===== src/rtl/clk_div_ctrl.sv =====
// Run-time controller for the programmable clock divider: glitch-free start/stop and
// half-period-aligned divisor updates. Optional tick counter under `CLKDIV_TICKCNT_EN`.
module clk_div_ctrl #(
  parameter int          CNT_W   = 18,
  parameter int unsigned DEF_DIV = 250000
) (
  input  logic             clk_i,
  input  logic             rst_i,
  input  logic             enable_i,
  input  logic [CNT_W-1:0] cfg_div_i,
  input  logic             cfg_valid_i,
  output logic             cfg_ready_o,
  output logic             clk_o,
  output logic             tick_o,
  output logic             busy_o,
  output logic [CNT_W-1:0] div_o,
  output logic [15:0]      tick_cnt_o,
  output logic [1:0]       state_o
);

  typedef enum logic [1:0] {
    IDLE = 2'd0,
    RUN  = 2'd1,
    PEND = 2'd2,
    STOP = 2'd3
  } state_t;

  localparam logic [CNT_W-1:0] DEF_DIV_W = CNT_W'(DEF_DIV);

  state_t           state_q, state_d;
  logic [CNT_W-1:0] cnt_q;
  logic [CNT_W-1:0] div_q;
  logic [CNT_W-1:0] pend_q;
  logic             clk_q;
  logic             tick_q;
  logic             busy_q;
  logic             ready_q;

  // Handshake: a divisor transfers on any rising edge where cfg_valid_i and
  // cfg_ready_o are both high; ready is a registered decode of the state.
  logic             xfer;
  logic [CNT_W-1:0] cfg_clamped;
  logic             tc;
  logic             tick_d;

  assign xfer        = cfg_valid_i && ready_q;
  assign cfg_clamped = (cfg_div_i == '0) ? CNT_W'(1) : cfg_div_i;
  assign tc          = (cnt_q == div_q);
  assign tick_d      = (state_q != IDLE) && tc;

  always_comb begin
    state_d = state_q;
    case (state_q)
      IDLE: if (enable_i) state_d = RUN;
      RUN: begin
        if (xfer)           state_d = PEND;
        else if (!enable_i) state_d = STOP;
      end
      PEND: if (tc) state_d = enable_i ? RUN : STOP;
      STOP: begin
        if (enable_i)        state_d = RUN;
        else if (tc && clk_q) state_d = IDLE;
      end
      default: state_d = IDLE;
    endcase
  end

  always_ff @(posedge clk_i) begin
    if (rst_i) begin
      state_q <= IDLE;
      cnt_q   <= '0;
      div_q   <= DEF_DIV_W;
      pend_q  <= '0;
      clk_q   <= 1'b0;
      tick_q  <= 1'b0;
      busy_q  <= 1'b0;
      ready_q <= 1'b1;
    end else begin
      state_q <= state_d;
      busy_q  <= (state_d != IDLE);
      ready_q <= (state_d == IDLE) || (state_d == RUN);
      tick_q  <= 1'b0;
      if (state_q == IDLE) begin
        cnt_q <= '0;
        clk_q <= 1'b0;
        if (xfer) div_q <= cfg_clamped;
      end else begin
        if (tc) begin
          cnt_q  <= '0;
          clk_q  <= ~clk_q;
          tick_q <= 1'b1;
        end else begin
          cnt_q <= cnt_q + CNT_W'(1);
        end
        if (state_q == RUN && xfer) pend_q <= cfg_clamped;
        // The pending value takes effect only once the old half period has ended.
        if (state_q == PEND && tc) div_q <= pend_q;
      end
    end
  end

`ifdef CLKDIV_TICKCNT_EN
  logic [15:0] tick_cnt_q;

  always_ff @(posedge clk_i) begin
    if (rst_i)       tick_cnt_q <= '0;
    else if (tick_d) tick_cnt_q <= tick_cnt_q + 16'd1;
  end

  assign tick_cnt_o = tick_cnt_q;
`else
  logic unused_tick;
  assign unused_tick = tick_d;
  assign tick_cnt_o  = '0;
`endif

  assign cfg_ready_o = ready_q;
  assign clk_o       = clk_q;
  assign tick_o      = tick_q;
  assign busy_o      = busy_q;
  assign div_o       = div_q;
  assign state_o     = state_q;

endmodule

===== config.mk =====
export PLATFORM = ihp-sg13g2
export DESIGN_NAME = clk_div_ctrl
export DESIGN_NICKNAME = d
export VERILOG_FILES = /design/src/rtl/clk_div_ctrl.sv
export SDC_FILE = /design/constraint.sdc
export NUM_CORES = 1
export LEC_CHECK = 0
export ABC_AREA = 1
export BUFFER_PORTS_ARGS = -buffer_cell sg13g2_buf_2
export CORE_MARGIN = 24
export CORE_UTILIZATION = 25
export DETAILED_ROUTE_END_ITERATION = 10
export PLACE_DENSITY = 0.46
export SYNTH_ARGS = -nofsm -noshare
export SYNTH_HDL_FRONTEND = slang
export SYNTH_SLANG_ARGS = --single-unit

===== constraint.sdc =====
create_clock -name clk_i -period 3.2 [get_ports clk_i]
set_clock_uncertainty 0.05 [all_clocks]
set_input_delay 0.48 -clock clk_i [delete_from_list [all_inputs] [get_ports clk_i]]
set_output_delay 0.48 -clock clk_i [all_outputs]
set_load 0.01 [all_outputs]

# Word level (Yosys, flattened, before mapping)

Cells that the tools add are included.

Register bits: 60
Bits of input ports: 22
Word-level logic and storage cells: 44

Add/sub/neg operators: 1
Equal/unequal tests: 6
Multiplexer cells: 13
Bitwise gates (word level): 2
Reduce and logical (&&, ||, !) cells: 14

Operators with widths:

| cell                  | count |
|---|---|
| $mux 18               | 4 |
| $add 18x1->18 const B | 1 |
| $eq 18x18->1          | 1 |
| $logic_not 18->1      | 1 |
| $mux 2                | 7 |
| $pmux 2 s4            | 1 |
| $eq 2x1->1 const B    | 2 |
| $eq 2x2->1 const B    | 2 |
| $logic_and 1x1->1     | 4 |
| $logic_not 2->1       | 2 |
| $reduce_and 2->1      | 2 |
| $reduce_bool 2->1     | 2 |
| $reduce_or 3->1       | 1 |
| $ne 2x2->1 const B    | 1 |
| $not 1->1             | 2 |
| $reduce_or 2->1       | 1 |
| $logic_or 1x1->1      | 1 |
| $mux 1                | 1 |

# Depth between registers and ports, before layout

Depth in word-level cells: 7
Gate-level depth with buffers: 13

# Least setup slack after synthesis

Ideal clock, no wire load.

Path type: register to register
From: register cnt_q[0]
To: register cnt_q[17]
Library setup time: 119 ps
Data arrival time: 1339 ps
Required time: 3031 ps
Slack: 1691 ps
Stages on the path, launching flop included: 10
Period minus slack after synthesis: 1509 ps
Cells stage by stage: dfrbpq_1 > nand3_1 > nor3_2 > nand4_1 > nor3_2 > nand4_1 > nor3_2 > nand3_1 > nand2_1 > nor2b_2

Cells in the longest elaborated chain, start to end: 2
Elaborated cells between the ends (all ways): 3

RTL lines:

| item                                                  | RTL line | RTL |
|---|---|---|
| start: declaration                                    | 31       | `logic [CNT_W-1:0] cnt_q;` |
| start signal: assignment                              | 93       | `cnt_q <= cnt_q + CNT_W'(1);` |
| branches (longest 2 deep; another with $add 18x1->18) | -        |  |

Parallel ways; which one is timed is not known.
A chain may end at the register's enable or synchronous reset.

# Worst setup path after layout

From: register cnt_q[15]
To: register div_q[11] (netlist: div_o[11])

Cells in the longest elaborated chain, start to end: 4

RTL lines:

| item                        | RTL line | RTL |
|---|---|---|
| $eq 18x18->1                | 48       | `assign tc = (cnt_q == div_q);` |
| $logic_and 1x1->1           | 97       | `if (state_q == PEND && tc) div_q <= pend_q;` |
| $reduce_bool 2->1 (no line) | -        |  |
| $reduce_and 2->1 (no line)  | -        |  |
| end signal: assignment      | 86       | `if (xfer) div_q <= cfg_clamped;` |
| end signal: assignment      | 97       |  |
| end: declaration            | 32       | `logic [CNT_W-1:0] div_q;` |

Every way passes these cells.

==> results.py <==
metrics = {
    "status": {
        "status": "finished, violations left",
        "failed_checks": "max-fanout violations",
    },
    "detailed_routing": {
        "wl_metal3_um": 5198,
        "dr_wl_metal4_um": 49,
        "wl_um": 11430,
        "wl_per_cell_um": 22.95,
        "detail_route.first_pass.iterations": 4,
        "wl_metal2_um": 6180,
        "vias": 2486,
        "ant_nets": 0,
        "drt-initial-drc-count": 101,
        "drc": 0,
        "viasPerCell": 4.992,
    },
    "clocking": {
        "insertion_delay_ns": 0.30,
        "cts_sinks": 60,
        "h-tree-depth": 4,
        "cts_buffers": 17,
        "clock_path_buffers": 2,
        "clock-root-buffer": "buf_8",
        "hold_buffers": 0,
        "postCtsSetupRepairBufs": 0,
        "clk_pin_slew_worst_paths_ns": 0.03,
        "cts_tree": "built",
        "cts-resized-gates": 0,
    },
    "layout": {
        "area_growth_pct": 29.63,
        "instances_no_fill": 498,
        "multi_input_area_um2": 2052,
        "fillers": 1435,
        "fin_nets": 518,
        "layout-drive-gt1-share_pct": 13.25,
        "design_area_um2": 7136,
        "seq_area_um2": 2939,
        "insertedDiodeCount": 0,
    },
    "run": {
        "drv_cap": 0,
    },
    "synthesis": {
        "synth_cell_types": 23,
        "ys.flop_type": "dfrbpq_1",
        "ys_seq_area_share_pct": 53.40,
        "syn_area_per_cell_um2": 14.92,
        "yosysTopAreaCell": "dfrbpq_1",
        "synth_top_area_share_pct": 53.40,
        "yosysMostFrequentCell": "dfrbpq_1",
        "ys_warn_count": 1,
        "synthTopCellsByArea": "dfrbpq_1 53%, a21oi_1 7.6%, o21ai_1 7.3%",
        "synth_seq_cells": 60,
        "syn_area_um2": 5505,
        "ys_top_cells_by_count": "60 x dfrbpq_1, 48 x inv_1, 46 x a21oi_1",
        "syn_inst": 369,
    },
    "global_route": {
        "grt-ovfl-total": 0,
        "grt_pass1_vias": 2681,
        "grt_pass1_wl_um": 17830,
        "antenna_found_initial": 0,
        "metal2_usage_pct": 10.30,
        "metal4_usage_pct": 0,
        "grt_max_degree": 17,
        "grt.busiest_layer": "Metal2",
        "grt_util_metal3_pct": 6.940,
        "grt_usage_pct": 4.222,
    },
    "placement": {
        "port-buffer-count": 45,
        "dpl_cell_area_um2": 6365,
        "gp_congestion": 0.5122,
        "dp.cells": 477,
        "hpwl_um": 9322,
    },
    "timing": {
        "slew_headroom_pct": 89.71,
        "setup_viol": 0,
        "period_share_pct": 59.98,
        "tns_ns": 0,
        "fmax_ghz": 0.5210,
        "finalMaxSlewViolations": 0,
        "rsz0062_at_grt": "false",
        "min_period_ns": 1.919,
        "drv_fanout": 1,
        "hold_violations": 0,
        "worst_pin_slew_ns": 0.2579,
    },
    "floorplanning": {
        "nWellTaps": 0,
        "dieArea_um2": 38570,
        "design.core.area_um2": 21300,
        "initial_core_util_pct": 25.84,
        "rows": 38,
        "die_x_um": 196.4,
        "io_pins": 62,
        "die_h_um": 196.4,
    },
    "power": {
        "ir_drop_mv": 2.931,
        "p_leak_nw": 912.5,
        "powerDensity_nw_per_um2": 320.6,
        "total_power_mw": 2.287,
    },
    "critical_path": {
        "path_max_fanout": 8,
        "cp-end-kind": "flip-flop",
        "rr_startpoint": "cnt_q[15]",
        "cp_data_arrival_time_ns": 2.04,
        "critPathLaunch": "cnt_q[15]",
        "critPathLaunchType": "flip-flop",
        "crit_type": "flip-flop to flip-flop",
        "required_ns": 3.32,
    },
    "hold_path": {
        "min_from": "pend_q[1]",
        "hold_class": "flip-flop to flip-flop",
    },
}
-- cell usage in the layout (no fill, tap or decap), types with 2 or more instances in the layout --
cell | netlist | layout
nor3_1 | 17 | 17
nor4_1 | 6 | 6
inv_1 | 48 | 52
nand4_1 | 4 | 4
nor2_1 | 45 | 45
nand3_1 | 11 | 11
nor2b_1 | 2 | 2
xor2_1 | 5 | 5
a21oi_1 | 46 | 46
dfrbpq_1 | 60 | 60
o21ai_1 | 44 | 44
buf_1 | 29 | 21
nand2_1 | 26 | 26
buf_2 | 3 | 45
buf_16 | 0 | 16
tielo | 1 | 16
xnor2_1 | 8 | 8
nand2b_1 | 6 | 6
nor3_2 | 3 | 3
tiehi | 1 | 60
-- metal layers --
layer	part of all wire, %	vias up
Metal3	45	14
Metal2	54	1049
Metal5	0	-
Metal4	0.43	0
Metal1	-	1423
-- power by group --
group	switching, mW	total (mW)	internal, mW
combinational	0.106	0.165	0.0595
clock	0.284	1.03	0.750
sequential	0.0221	1.09	1.07
total	0.412	2.29	1.87
-- flip-flops by register name, summed over array words and instances, names as in the netlist --
register / flops
cnt_q: 18
state_o: 2
cfg_ready_o: 1
pend_q: 18
busy_o: 1
div_o: 18
tick_o: 1
clk_o: 1
-- through the flow --
step                hold slack [ns]  setup WS (ns)  util, %
global placement             0.2320          1.284    29.88
finish                       0.2383          1.281    33.50
CTS                          0.2438          1.230    33.50
detailed placement           0.2356          1.229    29.88
global route                 0.2550          1.041    33.50
floorplan                    0.2193          1.691        -
-- path summary, 6_finish.rpt --
kind | endpoint | depth (start not counted) | slack (ns)
worst max-delay path | div_o[11] | 11 | 1.28
worst min-delay path | pend_q[1] | 2 | 0.24
worst max register to register | div_o[11] | 11 | 1.28
worst min register to register | pend_q[1] | 2 | 0.24
-- layout make-up --
type | count | area share (%)
inverter | 48 | 3.661
clock buffer | 17 | 10.50
sequential | 60 | 41.19
timing repair buffer | 66 | 7.857
clock inverter | 4 | 0.3051
multi-input combinational | 227 | 28.76
tie | 76 | 7.729
-- worst max-delay path, cell delays in order, from the launching register on --
cell and delay (ns):
dfrbpq_1 0.23, nand2b_1 0.10, nand4_1 0.13, nor4_1 0.21, nand2_1 0.18, inv_1 0.09, nand3_1 0.10, nand2_1 0.15
buf_1 0.19, buf_1 0.19, o21ai_1 0.09, a21oi_1 0.07
-- cell families (layout without fill, tap and decap cells) --
kind of cell / count (synthesis) / in the layout / share of synthesized area (%)
AO/OA/AOI/OAI: 92 / 92 / 15.29
XOR/XNOR: 13 / 13 / 3.428
buffers and inverters: 80 / 135 / 9.064
flip-flops: 60 / 60 / 53.40
other: 2 / 76 / 0.2637
AND/OR/NAND/NOR: 122 / 122 / 18.56
(Power assumes the default switching activity.)
